===== src/rtl/capture_readout_if.sv =====
// BRAM read port plus outgoing byte stream of the capture readout engine.
// The engine takes the master side; the BRAM and the host sink take the slave side.
`timescale 1ns/1ps
interface capture_readout_if #(
  parameter int ADDR_W = 18,
  parameter int DATA_W = 8
);
  logic              bram_en;
  logic [ADDR_W-1:0] bram_addr;
  logic [DATA_W-1:0] bram_rdata;
  logic [DATA_W-1:0] m_data;
  logic              m_valid;
  logic              m_last;
  logic              m_ready;

  modport master (
    output bram_en, bram_addr, m_data, m_valid, m_last,
    input  bram_rdata, m_ready
  );

  modport slave (
    input  bram_en, bram_addr, m_data, m_valid, m_last,
    output bram_rdata, m_ready
  );
endinterface


===== src/rtl/capture_readout.sv =====
// Drains a finished capture from sample BRAM as a valid/ready byte stream.
// A small FIFO plus read credits hide the BRAM latency under any backpressure.
`timescale 1ns/1ps
module capture_readout #(
  parameter int ADDR_W     = 18,
  parameter int DATA_W     = 8,
  parameter int RD_LAT     = 1,
  parameter int FIFO_DEPTH = 4
) (
  input  logic              clk,
  input  logic              resetn,
  input  logic [31:0]       control,
  input  logic [ADDR_W-1:0] base_addr,
  input  logic [ADDR_W-1:0] length,
  output logic [31:0]       status,
  capture_readout_if.master bus
);
  localparam int PTR_W = $clog2(FIFO_DEPTH);
  localparam int CNT_W = PTR_W + 1;
  localparam int CMT_W = CNT_W + 2;

  typedef enum logic [1:0] {IDLE, RUN, DRAIN} state_t;

  state_t            state, next_state;
  logic [ADDR_W-1:0] rd_addr, issue_cnt, send_cnt, sent_cnt;
  logic              done_q, zero_pend;
  logic [RD_LAT-1:0] lat_pipe;
  logic [DATA_W-1:0] fifo_mem [FIFO_DEPTH];
  logic [PTR_W-1:0]  fifo_wr, fifo_rd;
  logic [CNT_W-1:0]  fifo_cnt;
  logic [CMT_W-1:0]  committed;

  logic abort, start_ok, issue_first, issue, credit_ok, pop, push, finish, busy;
  logic unused_ctrl;

  assign abort       = control[1];
  assign start_ok    = (state == IDLE) && !zero_pend && control[0] && !abort;
  assign issue_first = start_ok && (length != '0);
  assign pop         = bus.m_valid && bus.m_ready;
  assign push        = lat_pipe[RD_LAT-1];
  assign busy        = (state != IDLE) || zero_pend;
  assign unused_ctrl = ^control[31:2];

  always_ff @(posedge clk or negedge resetn) begin
    // NOTE: every clocked register uses <= so all flops update from pre-edge values.
    if (!resetn) state <= IDLE;
    else         state <= next_state;
  end

  always_comb begin
    // NOTE: defaults first so no path leaves a signal unassigned and infers a latch.
    next_state = state;
    // Reads already promised (buffered, in flight, issuing now) minus the byte
    // leaving this cycle; one more issue must still fit in the FIFO on arrival.
    committed = {2'b00, fifo_cnt} + CMT_W'(bus.bram_en) - CMT_W'(pop);
    for (int i = 0; i < RD_LAT; i++) committed = committed + CMT_W'(lat_pipe[i]);
    credit_ok = committed < CMT_W'(FIFO_DEPTH);
    issue     = (state == RUN) && (issue_cnt != '0) && credit_ok && !abort;
    finish    = pop && (send_cnt == ADDR_W'(1));
    if (abort) begin
      next_state = IDLE;
    end else begin
      unique case (state)
        IDLE:    if (issue_first) next_state = RUN;
        RUN:     if (finish) next_state = IDLE;
                 else if (issue_cnt == '0) next_state = DRAIN;
        DRAIN:   if (finish) next_state = IDLE;
        default: next_state = IDLE;
      endcase
    end
  end

  always_ff @(posedge clk or negedge resetn) begin
    if (!resetn) begin
      bus.bram_en   <= 1'b0;
      bus.bram_addr <= '0;
      rd_addr       <= '0;
      issue_cnt     <= '0;
      send_cnt      <= '0;
      sent_cnt      <= '0;
      done_q        <= 1'b0;
      zero_pend     <= 1'b0;
    end else begin
      bus.bram_en <= issue_first || issue;
      if (issue_first) begin
        bus.bram_addr <= base_addr;
        rd_addr       <= base_addr + 1'b1;
        issue_cnt     <= length - 1'b1;
      end else if (issue) begin
        bus.bram_addr <= rd_addr;
        rd_addr       <= rd_addr + 1'b1;
        issue_cnt     <= issue_cnt - 1'b1;
      end

      if (start_ok) begin
        send_cnt  <= length;
        sent_cnt  <= '0;
        done_q    <= 1'b0;
        zero_pend <= (length == '0);
      end else begin
        if (pop) begin
          send_cnt <= send_cnt - 1'b1;
          sent_cnt <= sent_cnt + 1'b1;
        end
        if (abort) begin
          zero_pend <= 1'b0;
        end else if (zero_pend) begin
          zero_pend <= 1'b0;
          done_q    <= 1'b1;
        end else if (finish) begin
          done_q <= 1'b1;
        end
      end
    end
  end

  always_ff @(posedge clk or negedge resetn) begin
    if (!resetn) begin
      fifo_wr  <= '0;
      fifo_rd  <= '0;
      fifo_cnt <= '0;
      lat_pipe <= '0;
      // NOTE: the buffer is only a few entries, so it is reset to keep m_data at 0 out of reset.
      for (int i = 0; i < FIFO_DEPTH; i++) fifo_mem[i] <= '0;
    end else if (abort) begin
      // Flushing the latency pipe discards any read still on its way back.
      fifo_wr  <= '0;
      fifo_rd  <= '0;
      fifo_cnt <= '0;
      lat_pipe <= '0;
    end else begin
      lat_pipe[0] <= bus.bram_en;
      for (int i = 1; i < RD_LAT; i++) lat_pipe[i] <= lat_pipe[i-1];
      if (push) begin
        fifo_mem[fifo_wr] <= bus.bram_rdata;
        fifo_wr           <= fifo_wr + 1'b1;
      end
      if (pop) fifo_rd <= fifo_rd + 1'b1;
      fifo_cnt <= fifo_cnt + CNT_W'(push) - CNT_W'(pop);
    end
  end

  assign bus.m_valid = (fifo_cnt != '0);
  assign bus.m_data  = fifo_mem[fifo_rd];
  assign bus.m_last  = bus.m_valid && (send_cnt == ADDR_W'(1));
  assign status      = 32'({sent_cnt, done_q, busy});
endmodule


===== src/flat_wrapper.sv =====
// flat-port wrapper written by rule: the top's interface ports become plain ports
module capture_readout_flat 
#(
  parameter int ADDR_W     = 18,
  parameter int DATA_W     = 8,
  parameter int RD_LAT     = 1,
  parameter int FIFO_DEPTH = 4
)
  (clk, resetn, control, base_addr, length, status, bus_bram_en, bus_bram_addr, bus_m_data, bus_m_valid, bus_m_last, bus_bram_rdata, bus_m_ready);
  capture_readout_if #(.ADDR_W(ADDR_W), .DATA_W(DATA_W)) bus_i ();
  input  logic clk;
  input  logic resetn;
  input  logic [31:0] control;
  input  logic [ADDR_W-1:0] base_addr;
  input  logic [ADDR_W-1:0] length;
  output logic [31:0] status;
  output wire logic [$bits(bus_i.bram_en)-1:0] bus_bram_en;
  output wire logic [$bits(bus_i.bram_addr)-1:0] bus_bram_addr;
  output wire logic [$bits(bus_i.m_data)-1:0] bus_m_data;
  output wire logic [$bits(bus_i.m_valid)-1:0] bus_m_valid;
  output wire logic [$bits(bus_i.m_last)-1:0] bus_m_last;
  input wire logic [$bits(bus_i.bram_rdata)-1:0] bus_bram_rdata;
  input wire logic [$bits(bus_i.m_ready)-1:0] bus_m_ready;
  assign bus_bram_en = bus_i.bram_en;
  assign bus_bram_addr = bus_i.bram_addr;
  assign bus_m_data = bus_i.m_data;
  assign bus_m_valid = bus_i.m_valid;
  assign bus_m_last = bus_i.m_last;
  assign bus_i.bram_rdata = bus_bram_rdata;
  assign bus_i.m_ready = bus_m_ready;
  capture_readout #(.ADDR_W(ADDR_W), .DATA_W(DATA_W), .RD_LAT(RD_LAT), .FIFO_DEPTH(FIFO_DEPTH)) u_core (.clk(clk), .resetn(resetn), .control(control), .base_addr(base_addr), .length(length), .status(status), .bus(bus_i));
endmodule

===== config.mk =====
export PLATFORM = ihp-sg13g2
export DESIGN_NAME = capture_readout_flat
export DESIGN_NICKNAME = d
export VERILOG_FILES = /design/src/rtl/capture_readout_if.sv /design/src/rtl/capture_readout.sv /design/src/flat_wrapper.sv
export SDC_FILE = /design/constraint.sdc
export NUM_CORES = 1
export LEC_CHECK = 0
export ABC_AREA = 1
export BUFFER_PORTS_ARGS = -buffer_cell sg13g2_buf_2
export CAP_MARGIN = 20
export CORE_MARGIN = 22
export CORE_UTILIZATION = 45
export DETAILED_ROUTE_END_ITERATION = 10
export PLACE_DENSITY = 0.68
export SKIP_LAST_GASP = 1
export SYNTH_ARGS = -nofsm -noshare
export SYNTH_HDL_FRONTEND = slang
export SYNTH_SLANG_ARGS = --single-unit

===== constraint.sdc =====
create_clock -name clk -period 8.1 [get_ports clk]
set_clock_uncertainty 0.05 [all_clocks]
set_input_delay 1.62 -clock clk [delete_from_list [all_inputs] [get_ports clk]]
set_output_delay 1.62 -clock clk [all_outputs]
set_load 0.02 [all_outputs]

==> run summary, run 1 <==
Outcome = complete, but fails checks
Failing checks = fanout limit
1st-iter DRT viols = 248
Required time of the critical path = 8.29 ns
Die Area = 45400 um^2
Post-DP HPWL = 19000 um
Synthesis-to-finish area growth = 20.3%
Routed wire length = 24600 um
Tot Pwr = 0.00282 W
Clk pwr share = 29.3%
Largest net degree at the start of global routing = 17
Fin nets = 1153
NetSw = 0.000760 W
Clk sinks = 135
Top cell by count, worst path = nand3_1
Final min period = 4.05 ns
Setup crit end = u_core.rd_addr[17]$_DFFE_PN0P_
Clock Latency Late Sink = 0.37 ns
Crit path largest cell delay = 0.22 ns
Setup Fix Bufs, Post-CTS = 0
Die width = 213 um
Place WS = 3.65 ns
Syn avg cell area = 14.4 um^2
First-pass GRT wire length = 39000 um
Leakage = 877 nW
Setup WS post-layout = 4.05 ns
Via count = 6129
GRT overflow = 0
Root Buffer = buf_8
Count of cell types in the netlist = 30
Final Hold Viols = 0
Via/cell ratio = 5.68
Core area = 28100 um^2
Final setup vio count = 0
Tcrit/Tclk final = 50.0%
Sequential share of power = 45.8%
Setup TNS = 0 ns
Initial Util = 45.8%
Tapcell count = 0
Crit-path cells = buf_2, inv_8, nand3_1, nor3_2, nand2_2, buf_1, buf_1, o21ai_1, nand2_2, nor2_2, nand2_2, nor2_2, nand3_1, nor3_2, nand3_1, nand2_1, nand3_1, nor3_2, nand3_1, nand2_1, nand2_1
TritonCTS Buffers = 49
Residual DRC = 0
Clock transition at path regs = 0.03 ns
H-tree depth = 5
Cells after synthesis = 892
I/O pins = 140
Diodes inserted = 0
Final Core Density = 55.1%
CP Capture Type = flop
First drt pass iteration count = 4
Maximum vdd ir drop = 1590 uV
Slew @ Worst Pin = 0.297 ns
GPL Wtd Cong = 0.523
Data arrival, critical path = 4.25 ns
Max-fanout violation count = 1
Worst-path fanout max = 8
Die Ht = 213 um
Seq/Total Area, Yosys = 51.4%
RSZ-0062 raised after global routing = no
Clk buf depth = 3
# port buffers = 97
All-layer global routing usage = 7.33%
Startpoint Class = primary input
Worst reg-to-reg setup slack = 5.16 ns
Share of cells above drive strength 1 = 15.4%
#FFs+latches synth = 135
Reg2Reg Launch Point = u_core.state[0]$_DFFE_PN0P_
Slew Limit Fails = 0
Hold_buf cts = 0
Vias in the first global route = 6334
Post-synth design cell area = 12900 um^2
P_int = 0.00206 W
Switching share of power = 27.0%
Antenna Nets Post-Route = 0
WS Path Type = in2reg
Antenna violations before repair = 0
PD cells = 182 nW/um^2
F_max = 247 MHz
Setup crit start = control[1]
Max_cap viols = 0
Normalized max-slew margin = 88.2%
Logic gate share of total power = 24.8%
Hold Crit Class = reg2reg
Post-CTS resize count = 0
Worst reg2reg endpoint = u_core.rd_addr[17]$_DFFE_PN0P_
Slowest CP cell = o21ai_1
Reg2reg path depth = 20
Row Count = 44
Wire per inst = 22.8 um
Yosys warnings = 1
CTS tree = done
-- power by group through the flow --
stage | clock network [W] | registers (W) | logic [W]
after floorplan | 0 | 0.00130 | 0.000481
after global placement | 0 | 0.00130 | 0.000690
after detailed placement | 0 | 0.00130 | 0.000702
after CTS | 0.000834 | 0.00129 | 0.000709
after global routing | 0.000867 | 0.00131 | 0.000798
final | 0.000827 | 0.00129 | 0.000700
-- kinds of logic after synthesis --
family                    share of synthesized area (%)
AOI/OAI and AO/OA                                  15.8
other                                            0.0564
buffers and inverters                              8.77
xor gates and xnor gates                           2.26
and+or+nand+nor                                    21.7
DFF                                                51.4
-- layout by cell type, fill, tap and decap left out --
master | Yosys | routed
nor2_1 | 96 | 96
nand3_1 | 29 | 29
and3_1 | 2 | 2
tielo | 1 | 12
nor3_2 | 6 | 6
a21o_1 | 5 | 5
nor4_1 | 4 | 4
inv_2 | 2 | 2
or4_1 | 1 | 1
nand2_2 | 6 | 6
nand2_1 | 126 | 126
buf_8 | 3 | 33
inv_8 | 1 | 1
buf_2 | 0 | 97
nor2b_1 | 10 | 10
xnor2_1 | 15 | 15
a22oi_1 | 19 | 19
xor2_1 | 5 | 5
nand3b_1 | 1 | 1
buf_1 | 47 | 74
buf_16 | 0 | 16
nand4_1 | 10 | 10
dfrbpq_1 | 135 | 135
o21ai_1 | 108 | 108
inv_1 | 123 | 130
a21oi_1 | 87 | 87
or2_1 | 1 | 1
and2_1 | 5 | 5
nand2b_1 | 12 | 12
nor3_1 | 26 | 26
nor2_2 | 5 | 5
-- registers in the layout, indices dropped and copies added, names as in the netlist --
signal                count
u_core.zero_pend          1
u_core.rd_addr           18
u_core.bus.bram_en        1
u_core.sent_cnt          18
u_core.fifo_rd            2
u_core.done_q             1
u_core.state              2
u_core.lat_pipe           1
u_core.send_cnt          18
u_core.issue_cnt         18
u_core.bus.bram_addr     18
u_core.fifo_mem          32
u_core.fifo_wr            2
u_core.fifo_cnt           3
-- final cells by class --
class | count | area, um^2
fillers | 1601 | 12600
clock buffers | 49 | 1500
clock inverters | 7 | 38.1
multi-input cells | 579 | 5120
repair buffers | 171 | 1420
tie cells | 12 | 87.1
flip-flops and latches | 135 | 6610
inverters | 126 | 702
-- critical path, delay by kind of cell --
family	cells	cell delay (ns)
AOI/OAI and AO/OA	1	0.22
buffers and inverters	4	0.46
and+or+nand+nor	16	1.94
-- worst min-delay path by stage --
stage                                         from                              to  slack (ns)  depth (start not counted)
floorplan                u_core.done_q$_DFFE_PN0P_       u_core.done_q$_DFFE_PN0P_        0.21                          2
global placement         u_core.done_q$_DFFE_PN0P_       u_core.done_q$_DFFE_PN0P_        0.22                          2
detailed placement  u_core.rd_addr[10]$_DFFE_PN0P_  u_core.rd_addr[10]$_DFFE_PN0P_        0.23                          2
CTS                 u_core.rd_addr[10]$_DFFE_PN0P_  u_core.rd_addr[10]$_DFFE_PN0P_        0.24                          2
global route             u_core.done_q$_DFFE_PN0P_       u_core.done_q$_DFFE_PN0P_        0.25                          2
finish                   u_core.done_q$_DFFE_PN0P_       u_core.done_q$_DFFE_PN0P_        0.23                          2
-- cell usage after synthesis --
| master | instances | area, um^2 |
|---|---|---|
| dfrbpq_1 | 135 | 6610 |
| nand2_1 | 126 | 914 |
| inv_1 | 123 | 670 |
| o21ai_1 | 108 | 980 |
| nor2_1 | 96 | 697 |
| a21oi_1 | 87 | 789 |
| buf_1 | 47 | 341 |
| nand3_1 | 29 | 263 |
| nor3_1 | 26 | 236 |
| a22oi_1 | 19 | 206 |
| xnor2_1 | 15 | 218 |
| nand2b_1 | 12 | 109 |
| nand4_1 | 10 | 109 |
| nor2b_1 | 10 | 90.7 |
| nand2_2 | 6 | 65.3 |
| nor3_2 | 6 | 98.0 |
| a21o_1 | 5 | 63.5 |
| and2_1 | 5 | 45.4 |
| nor2_2 | 5 | 54.4 |
| xor2_1 | 5 | 72.6 |
| nor4_1 | 4 | 43.5 |
| buf_8 | 3 | 70.8 |
| and3_1 | 2 | 25.4 |
| inv_2 | 2 | 14.5 |
| buf_4 | 1 | 14.5 |
| inv_8 | 1 | 18.1 |
| nand3b_1 | 1 | 12.7 |
| or2_1 | 1 | 9.07 |
| or4_1 | 1 | 14.5 |
| tielo | 1 | 7.26 |
-- per-stage QoR --
stage               hold slack [ns]  cells  instance area [um^2]
finish                        0.233   1079                 15500
global route                  0.251   1079                 15500
CTS                           0.237   1079                 15500
detailed placement            0.229   1023                 13900
global placement              0.224   1023                 13900
floorplan                     0.210    903                 12900
-- routing by layer --
metal / routed length [um] / up-vias / share of wire (%) / GRT usage [%]
Metal1: - / 3362 / - / -
Metal5: 0 / - / 0 / 0
Metal2: 13600 / 2708 / 55 / 18.2
Metal4: 281 / 0 / 1.1 / 0.00986
Metal3: 10700 / 59 / 43 / 11.8
Power figures use the tool's default switching activity.
==> run 2, diff against run 1 <==
- ABC_AREA: 1 -> 0
- PLACE_DENSITY: 0.68 -> 0.69
- clock period: 8.1 -> 3.53 ns (I/O delays scaled with it)
==> run summary, run 2 <==
Seq/Total Area, Yosys = 47.0%
Final min period = 2.39 ns
Clock transition at path regs = 0.03 ns
Multi-input logic area = 6690 um^2
Non-filler cells, final = 953
Proportion of netlist area held by the largest area contributor = 47.0%
FF+latch area = 6610 um^2
Hold Crit Class = reg2reg
Tcrit/Tclk final = 67.7%
Hold_buf cts = 0
Max reg flops = 32
# fillers = 1689
Worst hold slack = 0.237 ns
Antenna violations before repair = 0
#FFs+latches synth = 135
Largest net degree at the start of global routing = 17
Clk buf depth = 3
CP Capture Type = flop
Fin nets = 1027
Setup Fix Bufs, Post-CTS = 0
Tapcell count = 0
# port buffers = 97
WS Path Type = in2reg
Vias in the first global route = 6197
Main synth FF type = dfrbpq_1
Die Ht = 221 um
Setup WS post-layout = 1.14 ns
I/O pins = 140
Wire per inst = 27.8 um
Syn avg cell area = 17.7 um^2
Routed wire length = 26500 um
Metal4 global-route usage = 0%
Worst reg2reg endpoint = u_core.issue_cnt[16]$_DFFE_PN0P_
Die width = 221 um
All-layer global routing usage = 7.37%
TritonCTS Buffers = 49
Commonest non-fill, non-tap cell in the layout = dfrbpq_1
Maximum vdd ir drop = 3510 uV
Outcome = complete, but fails checks
Placed Cells = 897
GRT overflow = 0
Hold Crit Depth = 2
Top cells by count, synth = 135 x dfrbpq_1, 84 x mux2_1, 72 x nand2_1
Failing checks = fanout limit
Die Area = 48800 um^2
Count leader, synth = dfrbpq_1
Required time of the critical path = 3.71 ns
Data arrival, critical path = 2.57 ns
Via count = 5892
Largest Register = u_core.fifo_mem
Hold Startpoint = u_core.done_q$_DFFE_PN0P_
Residual DRC = 0
Worst-path fanout max = 7
Hold Path End = u_core.done_q$_DFFE_PN0P_
Clk sinks = 135
Area contributors post-synth = dfrbpq_1 47%, mux2_1 11%, xnor2_1 5.2%, nand2_1 3.7%, o21ai_1 3.7%
First-pass GRT wire length = 41500 um
Startpoint Class = primary input
Synthesis-to-finish area growth = 16.4%
Root Buffer = buf_8
First drt pass iteration count = 5
Slew @ Worst Pin = 0.808 ns
Setup TNS = 0 ns
Clock Latency Late Sink = 0.37 ns
Slew Limit Fails = 0
Initial Util = 45.8%
Via/cell ratio = 6.18
Most frequent cells in the layout = 135 x dfrbpq_1, 98 x buf_2, 84 x mux2_1
Post-synth top area cell = dfrbpq_1
RSZ-0062 raised after global routing = no
Core area = 30700 um^2
Most Crowded Layer GR = Metal2
Post-DP HPWL = 20200 um
Cells after synthesis = 793
Worst reg-to-reg setup slack = 1.38 ns
Leakage = 1000 nW
Row Count = 46
Metal2 usage = 17.8%
Reg2Reg Launch Point = u_core.state[0]$_DFFE_PN0P_
PD cells = 362 nW/um^2
H-tree depth = 5
CTS tree = done
GPL Wtd Cong = 0.514
Final setup vio count = 0
F_max = 419 MHz
Metal3 usage = 12.3%
Reg2reg path depth = 8
1st-iter DRT viols = 261
Antenna Nets Post-Route = 0
Diodes inserted = 0
Post-CTS resize count = 0
Final Hold Viols = 0
Place WS = 0.835 ns
Count of cell types in the netlist = 38
Yosys warnings = 1
Max_cap viols = 0
Max-fanout violation count = 1
Post-synth design cell area = 14100 um^2
Normalized max-slew margin = 67.8%
Share of cells above drive strength 1 = 16.8%
run 2: cell count changes in the layout (fill, tap and decap cells not counted), sizes merged, moves of 30 or more:
cell / change
a21oi: -57
inv: -102
mux2: +85
nand2: -58
nor2: -36
o21ai: -51
xnor2: +35
xor2: +30
run 2: cells by family (layout without fill, tap and decap cells):
family          after synthesis  after routing  synth area share (%)
other cells                   1             12                0.0516
mux                          93             93                  13.1
simple gates                283            283                  18.1
compound gates              108            108                  7.55
flops                       135            135                  47.0
buf+inv                      88            237                  5.44
xor+xnor                     85             85                  8.77
run 2: critical path, cell delays in order:
cell and delay (ns):
buf_2 0.10, nor4_2 0.29, nand2b_2 0.08, a221oi_1 0.43
nand3_1 0.38, nor4_2 0.33, xnor2_1 0.15, a22oi_1 0.10
run 2: metal layers:
layer,part of all wire (%),wire length [um]
Metal2,52,13800
Metal3,47,12400
Metal4,1.3,346
Metal5,0.042,11
run 2: area by class of cell:
class | instances | area share (%)
Multi-Input combinational cell | 569 | 40.8
Sequential cell | 135 | 40.4
Clock buffer | 49 | 9.18
Timing Repair Buffer | 157 | 8.04
Inverter | 24 | 0.798
Tie cell | 12 | 0.532
Clock inverter | 7 | 0.233
run 2: metrics by stage:
| stage | area (um^2) | util (%) | total power (W) |
|---|---|---|---|
| 2_1_floorplan | 14200 | - | 0.00369 |
| 5_1_grt | 16400 | 53.3 | 0.00618 |
| 6_report | 16400 | 53.3 | 0.00592 |
| 3_5_place_dp | 14800 | 48.3 | 0.00404 |
| 4_1_cts | 16400 | 53.3 | 0.00597 |
| 3_3_place_gp | 14800 | 48.3 | 0.00401 |
run 2: worst max path at each step:
stage	to	slack (ns)	cells past startpoint	startpoint
6_report	u_core.issue_cnt[16]$_DFFE_PN0P_	1.14	8	length[3]
3_5_place_dp	u_core.bus.bram_addr[5]$_DFFE_PN0P_	0.84	8	length[7]
2_1_floorplan	u_core.rd_addr[15]$_DFFE_PN0P_	1.41	10	length[8]
3_3_place_gp	u_core.bus.bram_addr[5]$_DFFE_PN0P_	0.85	8	length[7]
4_1_cts	u_core.bus.bram_addr[2]$_DFFE_PN0P_	1.21	8	length[7]
5_1_grt	u_core.issue_cnt[16]$_DFFE_PN0P_	1.04	8	length[3]
run 2: report_power, final:
group	switching (W)	internal [W]
combinational	0.000546	0.000576
sequential	0.000236	0.00266
clock	0.000558	0.00135
==> run 3, diff against run 2 <==
- PLACE_DENSITY: 0.69 -> 0.67
- clock period: 3.53 -> 2.3 ns (I/O delays scaled with it)
==> run summary, run 3 (synthesized netlist as in run 2, its figures left out) <==
Outcome = complete, but fails checks
Failing checks = fanout limit
Clk buf depth = 3
Post-DP HPWL = 20700 um
Normalized max-slew margin = 87.0%
Root Buffer = buf_8
Worst reg2reg endpoint = u_core.issue_cnt[9]$_DFFE_PN0P_
Largest Register = u_core.fifo_mem
Leakage = 993 nW
Slew @ Worst Pin = 0.326 ns
Wire per inst = 27.9 um
Synthesis-to-finish area growth = 17.8%
Final setup vio count = 0
Setup TNS = 0 ns
First-pass GRT wire length = 42300 um
Hold Path End = u_core.send_cnt[17]$_DFFE_PN0P_
Row Count = 46
Antenna violations before repair = 0
Die width = 221 um
Residual DRC = 0
1st-iter DRT viols = 249
Max-fanout violation count = 1
Clock Latency Late Sink = 0.37 ns
Hold_buf cts = 0
# port buffers = 97
Routed wire length = 27200 um
First drt pass iteration count = 6
Non-filler cells, final = 976
Diodes inserted = 0
Core area = 30700 um^2
Worst-path fanout max = 5
Tot Pwr = 0.00914 W
Commonest non-fill, non-tap cell in the layout = dfrbpq_1
Most frequent cells in the layout = 135 x dfrbpq_1, 99 x buf_2, 84 x mux2_1
GPL Wtd Cong = 0.516
Final Hold Viols = 0
Hold Crit Depth = 3
Reg2Reg Launch Point = u_core.state[0]$_DFFE_PN0P_
Maximum vdd ir drop = 6710 uV
Largest net degree at the start of global routing = 17
Via count = 6029
Startpoint Class = flop
Final instance area = 16600 um^2
Reg2reg path depth = 9
Max_cap viols = 0
Initial Util = 45.8%
Setup Fix Bufs, Post-CTS = 0
Clock transition at path regs = 0.02 ns
CTS tree = done
Max reg flops = 32
Final min period = 1.97 ns
TritonCTS Buffers = 49
CP Capture Type = primary output
Placed cell areas = 15000 um^2
All-layer global routing usage = 7.51%
Clk sinks = 135
Tcrit/Tclk final = 85.7%
Placed Cells = 920
F_max = 507 MHz
Post-CTS resize count = 0
PD cells = 551 nW/um^2
Share of cells above drive strength 1 = 16.9%
Required time of the critical path = 1.79 ns
I/O pins = 140
H-tree depth = 5
Data arrival, critical path = 1.46 ns
Slew Limit Fails = 0
Hold Startpoint = length[17]
WS Path Type = reg2out
Tapcell count = 0
Final Core Density = 54.0%
Die Area = 48800 um^2
Antenna Nets Post-Route = 0
Fin nets = 1050
Vias in the first global route = 6420
Worst reg-to-reg setup slack = 0.42 ns
GRT overflow = 0
RSZ-0062 raised after global routing = no
Hold Crit Class = in2reg
Die Ht = 221 um
Via/cell ratio = 6.18
-- run 3: how the worst max path moves through the flow --
stage,from,to,cells after the start
3_5_place_dp,length[7],u_core.issue_cnt[8]$_DFFE_PN0P_,11
3_3_place_gp,length[7],u_core.issue_cnt[8]$_DFFE_PN0P_,11
2_1_floorplan,length[8],u_core.rd_addr[15]$_DFFE_PN0P_,10
6_report,u_core.send_cnt[8]$_DFFE_PN0P_,bus_m_last,5
4_1_cts,u_core.send_cnt[8]$_DFFE_PN0P_,bus_m_last,5
5_1_grt,u_core.send_cnt[8]$_DFFE_PN0P_,bus_m_last,5
-- run 3: routing by layer --
metal / part of all wire, % / vias to the layer above / global-route usage [%] / wire length [um]
Metal3: 46 / 69 / 12.7 / 12700
Metal4: 1.1 / 2 / 0.0366 / 291
Metal1: - / 3207 / - / -
Metal5: 0.0073 / - / 0 / 2
Metal2: 52 / 2751 / 17.9 / 14300
-- run 3: stage by stage --
| step | hold slack (ns) | setup WS, ns |
|---|---|---|
| 3_5_place_dp | 0.251 | 0.124 |
| 2_1_floorplan | 0.218 | 0.427 |
| 5_1_grt | 0.221 | 0.165 |
| 3_3_place_gp | 0.235 | 0.126 |
| 6_report | 0.244 | 0.329 |
| 4_1_cts | 0.216 | 0.293 |
-- run 3: critical path, cell delays in order (launching register included) --
cell and delay (ns):
dfrbpq_1 0.21, nor4_1 0.23, nor2b_1 0.18, nand2_1 0.10, nor3_1 0.22, buf_2 0.17
-- run 3: where the power goes --
group	switching, W	internal [W]	total (W)
clock network	0.000875	0.00207	0.00294
logic	0.000845	0.000899	0.00174
registers	0.000365	0.00408	0.00445
total	0.00209	0.00705	0.00914
-- run 3: area by class of cell --
cell class / instances / area (um^2)
Clock buffer: 49 / 1500
Multi-Input combinational cell: 569 / 6690
Inverter: 24 / 131
Timing Repair Buffer: 180 / 1520
Clock inverter: 7 / 38.1
Fill cell: 1664 / 14100
Tie cell: 12 / 87.1
Sequential cell: 135 / 6610
